[config.mk]
export PLATFORM = asap7
export DESIGN_NAME = bkg_scroll_ctrl
export DESIGN_NICKNAME = d
export VERILOG_FILES = /design/src/rtl/bkg_scroll_ctrl.sv
export SDC_FILE = /design/constraint.sdc
export NUM_CORES = 1
export LEC_CHECK = 0
export BUFFER_PORTS_ARGS = -buffer_cell BUFx2_ASAP7_75t_R
export CORE_MARGIN = 1
export CORE_UTILIZATION = 47
export CORNER = BC
export CTS_CLUSTER_SIZE = 8
export DETAILED_ROUTE_END_ITERATION = 8
export GPL_TIMING_DRIVEN = 1
export PLACE_DENSITY = 0.79
export RECOVER_POWER = 100
export SLEW_MARGIN = 20
export SYNTH_ARGS = -nofsm -noshare
export SYNTH_HDL_FRONTEND = slang
export SYNTH_SLANG_ARGS = --single-unit
[constraint.sdc]
# times in ps, capacitances in fF
create_clock -name Clk -period 440 [get_ports Clk]
set_clock_uncertainty 10 [all_clocks]
set_input_delay 88 -clock Clk [delete_from_list [all_inputs] [get_ports Clk]]
set_output_delay 88 -clock Clk [all_outputs]
set_load 5 [all_outputs]
[src/rtl/bkg_scroll_ctrl.sv]
// Background bank controller: scrolled read addressing, frame-synchronous bank select and
// tear-free loader write arbitration. Define BKG_SCROLL_CLAMP_EN to saturate scroll instead of wrapping.
module bkg_scroll_ctrl #(
  parameter int IMG_W       = 160,
  parameter int IMG_H       = 160,
  parameter int SCALE_SHIFT = 2,
  parameter int ADDR_W      = 15
) (
  input  logic              Clk,
  input  logic              Reset,
  input  logic [9:0]        DrawX,
  input  logic [9:0]        DrawY,
  input  logic              disp_en,
  input  logic              vblank,
  input  logic              frame_start,
  input  logic              scroll_en,
  input  logic [3:0]        scroll_step,
  input  logic              bank_req,
  input  logic [1:0]        bank_req_id,
  input  logic              wr_req,
  input  logic [1:0]        wr_bank,
  input  logic [ADDR_W-1:0] wr_addr,
  input  logic [23:0]       wr_data,
  output logic              wr_ack,
  output logic [3:0]        we,
  output logic [ADDR_W-1:0] write_address,
  output logic [23:0]       data_In,
  output logic [ADDR_W-1:0] read_address,
  output logic [1:0]        bkg_sel,
  input  logic [23:0]       pix_in,
  output logic [23:0]       pix_out,
  output logic              pix_valid
);
`ifdef BKG_SCROLL_CLAMP_EN
  localparam logic [7:0] SCROLL_MAX = 8'(IMG_H - (480 >> SCALE_SHIFT));
`else
  localparam logic [7:0] IMG_H_B = 8'(IMG_H);
`endif

  typedef enum logic {W_IDLE, W_WRITE} wstate_t;

  logic [7:0]        scroll_row_reg;
  logic [7:0]        scroll_row_next;
  logic [7:0]        scroll_sum;
  logic [1:0]        pending_id_reg;
  logic              pending_flag_reg;
  logic [9:0]        src_row;
  logic [9:0]        src_col;
  logic [9:0]        row_sum;
  logic [9:0]        row_wrap;
  logic [ADDR_W-1:0] rd_addr_next;
  logic              disp_d1_reg;
  logic              disp_d2_reg;
  wstate_t           wstate_reg;
  logic              wr_eligible;
  logic [3:0]        bank_onehot;

  // Scroll advance; 8 bits is enough for (IMG_H-1) + 15.
  assign scroll_sum = scroll_row_reg + {4'd0, scroll_step};

  always_comb begin
    scroll_row_next = scroll_sum;
`ifdef BKG_SCROLL_CLAMP_EN
    if (scroll_sum >= SCROLL_MAX) scroll_row_next = SCROLL_MAX;
`else
    if (scroll_sum >= IMG_H_B) scroll_row_next = scroll_sum - IMG_H_B;
`endif
  end

  // A pending or same-cycle bank request wins over the scroll increment at frame_start.
  always_ff @(posedge Clk) begin
    if (Reset) begin
      scroll_row_reg   <= '0;
      bkg_sel          <= '0;
      pending_id_reg   <= '0;
      pending_flag_reg <= 1'b0;
    end else if (frame_start && (pending_flag_reg || bank_req)) begin
      bkg_sel          <= bank_req ? bank_req_id : pending_id_reg;
      scroll_row_reg   <= '0;
      pending_flag_reg <= 1'b0;
    end else begin
      if (frame_start && scroll_en) scroll_row_reg <= scroll_row_next;
      if (bank_req) begin
        pending_id_reg   <= bank_req_id;
        pending_flag_reg <= 1'b1;
      end
    end
  end

  assign src_row = DrawY >> SCALE_SHIFT;
  assign src_col = DrawX >> SCALE_SHIFT;
  assign row_sum = src_row + {2'd0, scroll_row_reg};

`ifdef BKG_SCROLL_CLAMP_EN
  assign row_wrap = row_sum;
`else
  assign row_wrap = (row_sum >= 10'(IMG_H)) ? row_sum - 10'(IMG_H) : row_sum;
`endif

  assign rd_addr_next = ADDR_W'(row_wrap) * ADDR_W'(IMG_W) + ADDR_W'(src_col);

  // Address register, then one cycle of RAM latency, then the output register.
  always_ff @(posedge Clk) begin
    if (Reset) begin
      read_address <= '0;
      disp_d1_reg  <= 1'b0;
      disp_d2_reg  <= 1'b0;
      pix_out      <= '0;
      pix_valid    <= 1'b0;
    end else begin
      read_address <= rd_addr_next;
      disp_d1_reg  <= disp_en;
      disp_d2_reg  <= disp_d1_reg;
      pix_out      <= disp_d2_reg ? pix_in : '0;
      pix_valid    <= disp_d2_reg;
    end
  end

  for (genvar gi = 0; gi < 4; gi++) begin : g_onehot
    assign bank_onehot[gi] = (wr_bank == 2'(gi));
  end

  // The shown bank and the bank about to be shown are only writable during vblank.
  assign wr_eligible = wr_req && (vblank || (wr_bank != bkg_sel &&
                       !(pending_flag_reg && wr_bank == pending_id_reg)));

  always_ff @(posedge Clk) begin
    if (Reset) begin
      wstate_reg    <= W_IDLE;
      we            <= '0;
      wr_ack        <= 1'b0;
      write_address <= '0;
      data_In       <= '0;
    end else if (wstate_reg == W_IDLE) begin
      if (wr_eligible) begin
        wstate_reg    <= W_WRITE;
        we            <= bank_onehot;
        wr_ack        <= 1'b1;
        write_address <= wr_addr;
        data_In       <= wr_data;
      end
    end else begin
      wstate_reg <= W_IDLE;
      we         <= '0;
      wr_ack     <= 1'b0;
    end
  end
endmodule

==> results of run 1 <==
-- how the worst min path moves through the flow --
stage | start | endpoint | slack (ps) | cells past startpoint
after floorplan | disp_d1_reg | disp_d2_reg | 23 | 1
after global placement | disp_d1_reg | disp_d2_reg | 23 | 1
after detailed placement | disp_d1_reg | disp_d2_reg | 23 | 1
after CTS | disp_d1_reg | disp_d2_reg | 24 | 1
after global routing | disp_d1_reg | disp_d2_reg | 25 | 1
final | disp_d1_reg | disp_d2_reg | 24 | 1
-- kinds of logic (layout without fill, tap and decap cells) --
kind of cell / count (synthesis) / count (layout) / share of synthesized area [%]
flip-flops: 100 / 100 / 40.5
buffers and inverters: 147 / 346 / 10.5
adder cells (fa/ha/maj): 15 / 15 / 3.65
AO/OA/AOI/OAI: 148 / 148 / 22.8
AND/OR/NAND/NOR: 117 / 117 / 14.6
XOR/XNOR: 35 / 35 / 7.94
-- power by group through the flow --
stage	Clock (mW)	Combinational, mW	Sequential (mW)
floorplan	0	0.240	0.405
global placement	0	0.321	0.406
detailed placement	0	0.325	0.406
CTS	0.223	0.325	0.393
global route	0.232	0.335	0.394
finish	0.220	0.322	0.392
-- cell type report --
cell class | instances | area, um2
Multi-Input combinational cell | 315 | 35.3
Clock inverter | 6 | 0.846
Sequential cell | 100 | 29.2
Clock buffer | 10 | 1.36
Tap cell | 90 | 2.62
Fill cell | 734 | 59.1
Inverter | 118 | 5.28
Timing Repair Buffer | 212 | 15.9
-- cells in the final DEF, fill, tap and decap left out, types with 2 or more instances in the layout --
master	count
OR2x2	5
XOR2x2	8
AO32x1	6
AND2x4	2
FAx1	9
DFFHQNx1	100
NOR2x1	13
AO221x1	2
XNOR2x1	7
NAND2x1	17
OR4x1	4
BUFx3	27
AO211x2	2
BUFx2	184
MAJx2	6
OA21x2	11
BUFx4	9
AOI211x1	3
XNOR2x2	20
INVx5	2
AOI21x1	3
OR3x1	7
OAI21x1	6
INVx2	2
INVx1	113
OA211x2	55
AO21x1	53
INVx3	5
AOI221x1	2
AND3x1	15
AND2x2	49
-- per-stage QoR --
step           TNS [ps]  setup WS (ps)  power (mW)
3_5_place_dp      -26.0          -25.8       0.731
4_1_cts               0           19.4       0.941
5_1_grt               0           1.55       0.962
3_3_place_gp      -20.3          -20.3       0.727
6_report              0           18.3       0.935
2_1_floorplan     -35.0          -35.0       0.645
-- per-layer routing --
layer,routed length [um],vias up,share of wire (%),track usage [%]
M7,0,-,0,0
M6,0,0,0,0
M5,117,0,7.7,4.13
M4,155,105,10,3.39
M3,686,348,45,17.5
M2,559,2746,37,18.8
M1,-,2178,-,-
==> flow_summary.toml, run 1 <==
[outcome]
outcome = "completed"

[yosys]
syn-cell-area_um2 = 72.0
synth.most_common_cell = "INVx1"
synth_top_area_share_pct = 40.5
yosysWarnings = 1
ys_seq_area_share_pct = 40.5
ys_async_sr_fraction_pct = 0
synthTopCellsByCount = "113 x INVx1, 100 x DFFHQNx1, 55 x OA211x2, 53 x AO21x1, 49 x AND2x2"
synthesis.nets = 670
ys_dominant_reg_cell = "DFFHQNx1"
synth_top_cell_by_area = "DFFHQNx1"
netlist_instances = 562
synth.avg_cell_area_um2 = 0.128
synth_seq_cells = 100
ys_top_cells_by_area = "DFFHQNx1 41%, OA211x2 8.9%, INVx1 6.9%, AO21x1 6.4%, AND2x2 6.0%"
synth.distinct_cells = 41

[cts]
cts_hold_buf = 0
postCtsSetupBuffers = 0
htree_levels = 3
cts_tree = "built"
cts-resized-gates = 0
cts.sinks = 100
path_clk_slew_ps = 23
cts_root_buf = "BUFx4"
clkLatencyLatePin_ps = 50
clock_path_buffers = 2
cts_made_buffers = 9

[placed_design]
port_buffers = 180
dp_hpwl_um = 1220
dpl.cell_count = 835
place_area_um2 = 88.4
routabilityCongestion = 0.586

[timing]
fmax_ghz = 2.37
final_hold_viol_count = 0
hold-worst-slack_ps = 23.8
finalCritPeriodShare_pct = 95.8
period_needed_ps = 422
tightest_slew_ps = 167
rsz0062_at_grt = "no"
maxSlewHeadroom_pct = 47.8
slew_violations = 0
finalSetupViolations = 0

[floorplan]
die_w_um = 14.4
start_util_pct = 48.1
core_area_um2 = 150
die_area_um2 = 207
die_y_um = 14.4
rows = 45
ios = 185

[final_layout]
syn_to_final_growth_pct = 25.8
final_util_pct = 60.5
reg_top3 = "data_In (24), pix_out (24)"
final_layout_size_suffix_gt1_share_pct = 52.4
num_antenna_cells = 0
fin_nets = 864
instances_no_fill = 851
finish.instance_area_um2 = 90.5

[hold_path]
hold_class = "flop to flop"

[power_and_ir_drop]
ir_drop_mv = 4.16
switching_share_pct = 32.2
p_leak_nw = 57.5
internal_power_mw = 0.634
clock_power_share_pct = 23.6
p_per_area_nw_per_um2 = 10300
p_sw_mw = 0.301
p_comb_share_pct = 34.5
seqPwrFrac_pct = 42.0

[routing]
dr.first_iter.drc_count = 82
vias_per_cell = 6.32
drt-total-wl_um = 1520
drt-wirelength-per-cell_um = 1.78
via_count = 5377
drc = 0
antenna_left = 0
firstDrtPassIters = 4

[setup_path]
critPathKind = "flop to flop"
endpoint = "read_address[14]"
r2r-start = "scroll_row_reg[0]"
reg2reg_depth = 19
cp-start-kind = "flop"
cpLargestDelayFamily = "compound AO/OA/AOI/OAI gates"
path_buf_inv = 2
worstReg2RegEnd = "read_address[14]"
crit_required_ps = 471
cp.depth = 19
setup.worst_path.start = "scroll_row_reg[0]"
slowest_delay_ps = 42
crit_chain = "INVx1, NAND2x2, FAx1, NAND2x1, AOI221x1, OA211x2, AO211x2, AO21x1, AOI22x1, XNOR2x1, NAND2x1, FAx1, INVx1, OA211x2, AO221x1, AO22x1, AOI211x1, OR3x1, AND3x2"
cp-end-kind = "flop"
arrival_ps = 453
r2r_slack_ps = 18
worstPathMaxFanout = 4
crit_path_top_delay_cell = "DFFHQNx1"

[global_routing]
grt_pass1_vias = 5234
grt_use_total_pct = 8.93
grt_pass1_wl_um = 2430
grt_overflow_total = 0
grt_max_degree = 44

[job]
cap_violations = 0
Power figures use the tool's default switching activity.
==> inputs of run 2 (changes only) <==
--- a/config.mk
+++ b/config.mk
@@ -12,7 +12,7 @@
 export CTS_CLUSTER_SIZE = 8
 export DETAILED_ROUTE_END_ITERATION = 8
 export GPL_TIMING_DRIVEN = 1
-export PLACE_DENSITY = 0.79
+export PLACE_DENSITY = 0.85
 export RECOVER_POWER = 100
 export SLEW_MARGIN = 20
 export SYNTH_ARGS = -nofsm -noshare
==> run 2 against run 1 <==
Clock-buffer cell count did not move; core utilization increased by 0.39 points; hold slack improved by 0.85 ps; combinational power hardly changed; sequential cell count did not move; critical path depth unchanged; critical path type unchanged; largest cell class unchanged; largest power group unchanged.
==> flow_summary.toml, run 2 (synthesis gave the netlist of run 1 again) <==
[cts]
cts_tree = "built"
htree_levels = 3
cts.sinks = 100
clock_path_buffers = 2
clkLatencyLatePin_ps = 50
path_clk_slew_ps = 24
cts_made_buffers = 9
cts_root_buf = "BUFx4"
cts-resized-gates = 0
postCtsSetupBuffers = 0
cts_hold_buf = 0

[routing]
via_count = 5380
drt-wirelength-per-cell_um = 1.78
dr.first_iter.drc_count = 124
drc = 0
drt-total-wl_um = 1520
antenna_left = 0
firstDrtPassIters = 5
vias_per_cell = 6.31

[global_routing]
grt_overflow_total = 0
grt_max_degree = 44
grt_pass1_vias = 5350
grt_pass1_wl_um = 2430
grt_use_total_pct = 8.94

[floorplan]
core_area_um2 = 150
rows = 45
die_area_um2 = 207
die_w_um = 14.4
die_y_um = 14.4
ios = 185
start_util_pct = 48.1

[timing]
fin_tns_setup_ps = 0
period_needed_ps = 426
final_hold_viol_count = 0
finalSetupViolations = 0
rsz0062_at_grt = "no"
finalCritPeriodShare_pct = 96.7
tightest_slew_ps = 126
maxSlewHeadroom_pct = 60.6
slew_violations = 0
fmax_ghz = 2.35

[power_and_ir_drop]
ir_drop_mv = 2.70
p_per_area_nw_per_um2 = 10400
power_mw = 0.946
p_leak_nw = 57.6

[final_layout]
final_layout_size_suffix_gt1_share_pct = 52.5
fin_nets = 865
final_cell_mix = "186 x BUFx2, 113 x INVx1, 100 x DFFHQNx1"
finish.instance_area_um2 = 91.1
final_common_cell = "BUFx2"
num_antenna_cells = 0
syn_to_final_growth_pct = 26.6
n_fill_cell = 752
reg_top3 = "data_In (24), pix_out (24)"
instances_no_fill = 852

[job]
cap_violations = 0

[placed_design]
port_buffers = 180
routabilityCongestion = 0.573
place_area_um2 = 88.5
dp_hpwl_um = 1230
dpl.cell_count = 836

[setup_path]
crit_chain = "INVx1, NAND2x2, FAx1, NAND2x1, AOI221x1, OA211x2, AO211x2, AO21x1, AOI22x1, XNOR2x1, NAND2x1, FAx1, INVx1, OA211x2, AO221x1, AO22x1, AOI211x1, OR3x1, AND3x2"
cp-start-kind = "flop"
critPathKind = "flop to flop"
cp-end-kind = "flop"
arrival_ps = 458
path_buf_inv = 2
crit_required_ps = 472
worstPathMaxFanout = 4
slowest_delay_ps = 42
crit_path_top_delay_cell = "DFFHQNx1"
cpLargestDelayFamily = "compound AO/OA/AOI/OAI gates"

[hold_path]
hold_class = "flop to flop"

[outcome]
outcome = "completed"
[run 2: changes by cell type in the layout (fill, tap and decap cells not counted), sizes merged]
cell,delta
INV,-2
CKINVDC,+2
BUF,+1
[run 2: layout make-up]
| type | count | area (um2) | area share, % |
|---|---|---|---|
| tap | 90 | 2.62 | 2.88 |
| clock inverter | 6 | 1.37 | 1.50 |
| sequential | 100 | 29.2 | 32.0 |
| timing repair buffer | 213 | 16.0 | 17.5 |
| clock buffer | 10 | 1.36 | 1.49 |
| multi-input combinational | 315 | 35.3 | 38.8 |
| inverter | 118 | 5.28 | 5.79 |
[run 2: final timing paths]
check                           slack [ps]               from               end  cells after the start
worst max register to register          14  scroll_row_reg[0]  read_address[14]                     19
worst min register to register          25        disp_d1_reg       disp_d2_reg                      1
worst min-delay path                    25        disp_d1_reg       disp_d2_reg                      1
worst max-delay path                    14  scroll_row_reg[0]  read_address[14]                     19
[run 2: per-stage QoR]
| stage | setup WS (ps) | util [%] | hold slack (ps) |
|---|---|---|---|
| 2_1_floorplan | -35.0 | - | 22.8 |
| 3_3_place_gp | -19.5 | 59.1 | 23.3 |
| 3_5_place_dp | -32.1 | 59.1 | 23.5 |
| 4_1_cts | 12.8 | 61.0 | 24.3 |
| 5_1_grt | 1.81 | 60.9 | 25.5 |
| 6_report | 14.5 | 60.9 | 24.6 |
[run 2: routing by layer]
metal | track usage, % | up-vias | wire length (um)
M3 | 18.5 | 329 | 728
M4 | 3.54 | 109 | 157
M1 | - | 2180 | -
M5 | 3.93 | 2 | 103
M6 | 0 | 0 | 0
M2 | 17.7 | 2760 | 524
M7 | 0 | - | 0
[run 2: power breakdown]
| part | switching, mW | internal, mW | total [mW] | leakage (nW) |
|---|---|---|---|---|
| Clock | 0.136 | 0.0943 | 0.230 | 1.75 |
| Combinational | 0.163 | 0.161 | 0.324 | 39.7 |
| Sequential | 0.0106 | 0.382 | 0.392 | 16.2 |
| Total | 0.309 | 0.636 | 0.946 | 57.6 |
[run 2: worst register-to-register path: stages, from the launching register on]
cell      delay, ps
DFFHQNx1         42
INVx1            16
NAND2x2          15
FAx1             23
NAND2x1          19
AOI221x1         21
OA211x2          29
AO211x2          22
AO21x1           21
AOI22x1          15
XNOR2x1          19
NAND2x1          11
FAx1             22
INVx1            12
OA211x2          29
AO221x1          23
AO22x1           20
AOI211x1         13
OR3x1            14
AND3x2           19
==> inputs of run 3 (changes only) <==
--- a/config.mk
+++ b/config.mk
@@ -5,14 +5,15 @@
 export SDC_FILE = /design/constraint.sdc
 export NUM_CORES = 1
 export LEC_CHECK = 0
-export BUFFER_PORTS_ARGS = -buffer_cell BUFx2_ASAP7_75t_R
+export CORE_ASPECT_RATIO = 0.9
 export CORE_MARGIN = 1
-export CORE_UTILIZATION = 47
+export CORE_UTILIZATION = 55
 export CORNER = BC
 export CTS_CLUSTER_SIZE = 8
 export DETAILED_ROUTE_END_ITERATION = 8
+export DONT_BUFFER_PORTS = 1
 export GPL_TIMING_DRIVEN = 1
-export PLACE_DENSITY = 0.85
+export PLACE_DENSITY = 0.83
 export RECOVER_POWER = 100
 export SLEW_MARGIN = 20
 export SYNTH_ARGS = -nofsm -noshare
==> run 3 against run 2 <==
Total power decreased by 7.5%; die area decreased by 13%; clock-buffer cell count unchanged; largest cell class unchanged; final cell count decreased by 24%; largest power group unchanged; setup slack improved by 7.1 ps; first-iteration DRC count increased by 4.0%; routed wire length decreased by 9.8%; global-route usage increased by 0.15 points; register-to-register slack improved by 7 ps; critical endpoint unchanged; non-clock buffer count decreased by 190; combinational power decreased by 19%.
==> flow_summary.toml, run 3 (synthesis gave the netlist of run 1 again) <==
[outcome]
outcome = "completed"

[floorplan]
core_area_um2 = 126
die_w_um = 14.1
die_area_um2 = 181
start_util_pct = 57.0
ios = 185
die_y_um = 12.9
rows = 39

[hold_path]
hold_class = "primary input to flop"
whs_endpoint = "disp_d2_reg"
hold_start = "Reset"
hold_path_depth = 1

[power_and_ir_drop]
clock_power_share_pct = 25.2
ir_drop_mv = 3.89
p_comb_share_pct = 29.9
p_leak_nw = 48.1
power_mw = 0.874
switching_share_pct = 32.5
p_sw_mw = 0.284
p_per_area_nw_per_um2 = 11500
internal_power_mw = 0.590
seqPwrFrac_pct = 44.8

[setup_path]
cpLargestDelayFamily = "compound AO/OA/AOI/OAI gates"
crit_chain = "INVx1, NAND2x2, FAx1, NAND2x1, AOI221x1, OA211x2, AO211x2, INVx3, AND2x2, AOI22x1, XNOR2x1, NAND2x1, FAx1, INVx1, OA211x2, AO221x1, AO22x1, AOI211x1, BUFx3, OAI21x1, AND3x2"
crit_required_ps = 473
worstPathMaxFanout = 5
worstReg2RegEnd = "read_address[14]"
cp-end-kind = "flop"
crit_path_top_delay_cell = "DFFHQNx1"
path_buf_inv = 4
reg2reg_depth = 21
arrival_ps = 451
cp-start-kind = "flop"
slowest_delay_ps = 42
r2r_slack_ps = 22
r2r-start = "scroll_row_reg[0]"
critPathKind = "flop to flop"

[routing]
drt-total-wl_um = 1370
dr.first_iter.drc_count = 129
firstDrtPassIters = 4
wl_m4_um = 194
antenna_left = 0
m3_length_um = 586
drc = 0
via_count = 4632
wl_m2_um = 462
drt-wirelength-per-cell_um = 2.10
vias_per_cell = 7.13

[timing]
final_hold_viol_count = 0
rsz0062_at_grt = "no"
tightest_slew_ps = 200
finalSetupViolations = 0
finalCritPeriodShare_pct = 95.1
fmax_ghz = 2.39
maxSlewHeadroom_pct = 37.5
slew_violations = 0
setup_ws_ps = 21.6
period_needed_ps = 418

[cts]
cts_tree = "built"
cts_made_buffers = 9
htree_levels = 3
cts_hold_buf = 0
cts-resized-gates = 0
clkLatencyLatePin_ps = 51
clock_path_buffers = 2
path_clk_slew_ps = 23
postCtsSetupBuffers = 0
cts.sinks = 100
cts_root_buf = "BUFx4"

[placed_design]
routabilityCongestion = 0.556
dp_hpwl_um = 1070
place_ws_ps = -6.99
port_buffers = 0

[final_layout]
syn_to_final_growth_pct = 5.78
final_layout_size_suffix_gt1_share_pct = 36.7
reg_top3 = "data_In (24), pix_out (24)"
n_fill_cell = 606
final_cell_mix = "113 x INVx1, 100 x DFFHQNx1, 55 x OA211x2"
num_antenna_cells = 0
final_common_cell = "INVx1"
fin_nets = 675
regArea_um2 = 29.2
multiInputGateArea_um2 = 35.3

[global_routing]
grt_overflow_total = 0
grt_use_total_pct = 9.09
grt_max_degree = 44
grt_pass1_vias = 4419
grt_pass1_wl_um = 2120

[job]
cap_violations = 0
==> run 3: cell types whose count changed in the layout (fill, tap and decap cells not counted), sizes merged <==
cell     change
CKINVDC      -2
BUF        -190
INV          +2
==> run 3: worst reg2reg max path: stages, from the launching register on <==
cell      delay, ps
DFFHQNx1         42
INVx1            16
NAND2x2          15
FAx1             24
NAND2x1          21
AOI221x1         19
OA211x2          28
AO211x2          23
INVx3            10
AND2x2           18
AOI22x1          14
XNOR2x1          20
NAND2x1          15
FAx1             17
INVx1            12
OA211x2          20
AO221x1          14
AO22x1           16
AOI211x1         15
BUFx3            18
OAI21x1           5
AND3x2           21
==> run 3: cell type report <==
class / count / share of cell area, %
Clock inverter: 6 / 1.09
Timing Repair Buffer: 23 / 2.57
Tap cell: 78 / 2.99
Clock buffer: 10 / 1.78
Multi-Input combinational cell: 315 / 46.3
Inverter: 118 / 6.93
Sequential cell: 100 / 38.3
==> run 3: per-layer routing <==
metal  GRT usage, %  vias to the layer above  share of wire, %
M1                -                     1800                 -
M2             18.8                     2363                34
M3             17.1                      355                43
M4             4.79                      114                14
M5             4.46                        0               9.0
M6                0                        0                 0
M7                0                        -                 0
==> run 3: power by group through the flow <==
| stage | Clock, mW | Sequential [mW] | Combinational [mW] |
|---|---|---|---|
| after floorplan | 0 | 0.405 | 0.240 |
| after global placement | 0 | 0.405 | 0.260 |
| after detailed placement | 0 | 0.406 | 0.263 |
| after CTS | 0.222 | 0.392 | 0.264 |
| after global routing | 0.232 | 0.394 | 0.272 |
| final | 0.221 | 0.392 | 0.262 |
==> run 3: through the flow <==
step	cells	hold slack, ps	cell area [um2]	utilization (%)	setup TNS, ps
6_report	650	18.9	76.1	60.3	0
5_1_grt	650	16.4	76.1	60.3	0
3_3_place_gp	634	23.1	74.1	58.7	-3.66
3_5_place_dp	634	23.3	74.1	58.7	-6.99
4_1_cts	650	18.7	76.2	60.4	0
2_1_floorplan	562	22.8	72.0	-	-35.0
==> run 3: worst max path at each step <==
stage	from	slack [ps]	endpoint	cells after the start
global route	scroll_row_reg[0]	6	read_address[14]	21
floorplan	DrawY[2]	-35	read_address[14]	19
detailed placement	DrawY[2]	-7	read_address[14]	18
global placement	DrawY[2]	-4	read_address[14]	18
finish	scroll_row_reg[0]	22	read_address[14]	21
CTS	scroll_row_reg[0]	23	read_address[14]	19
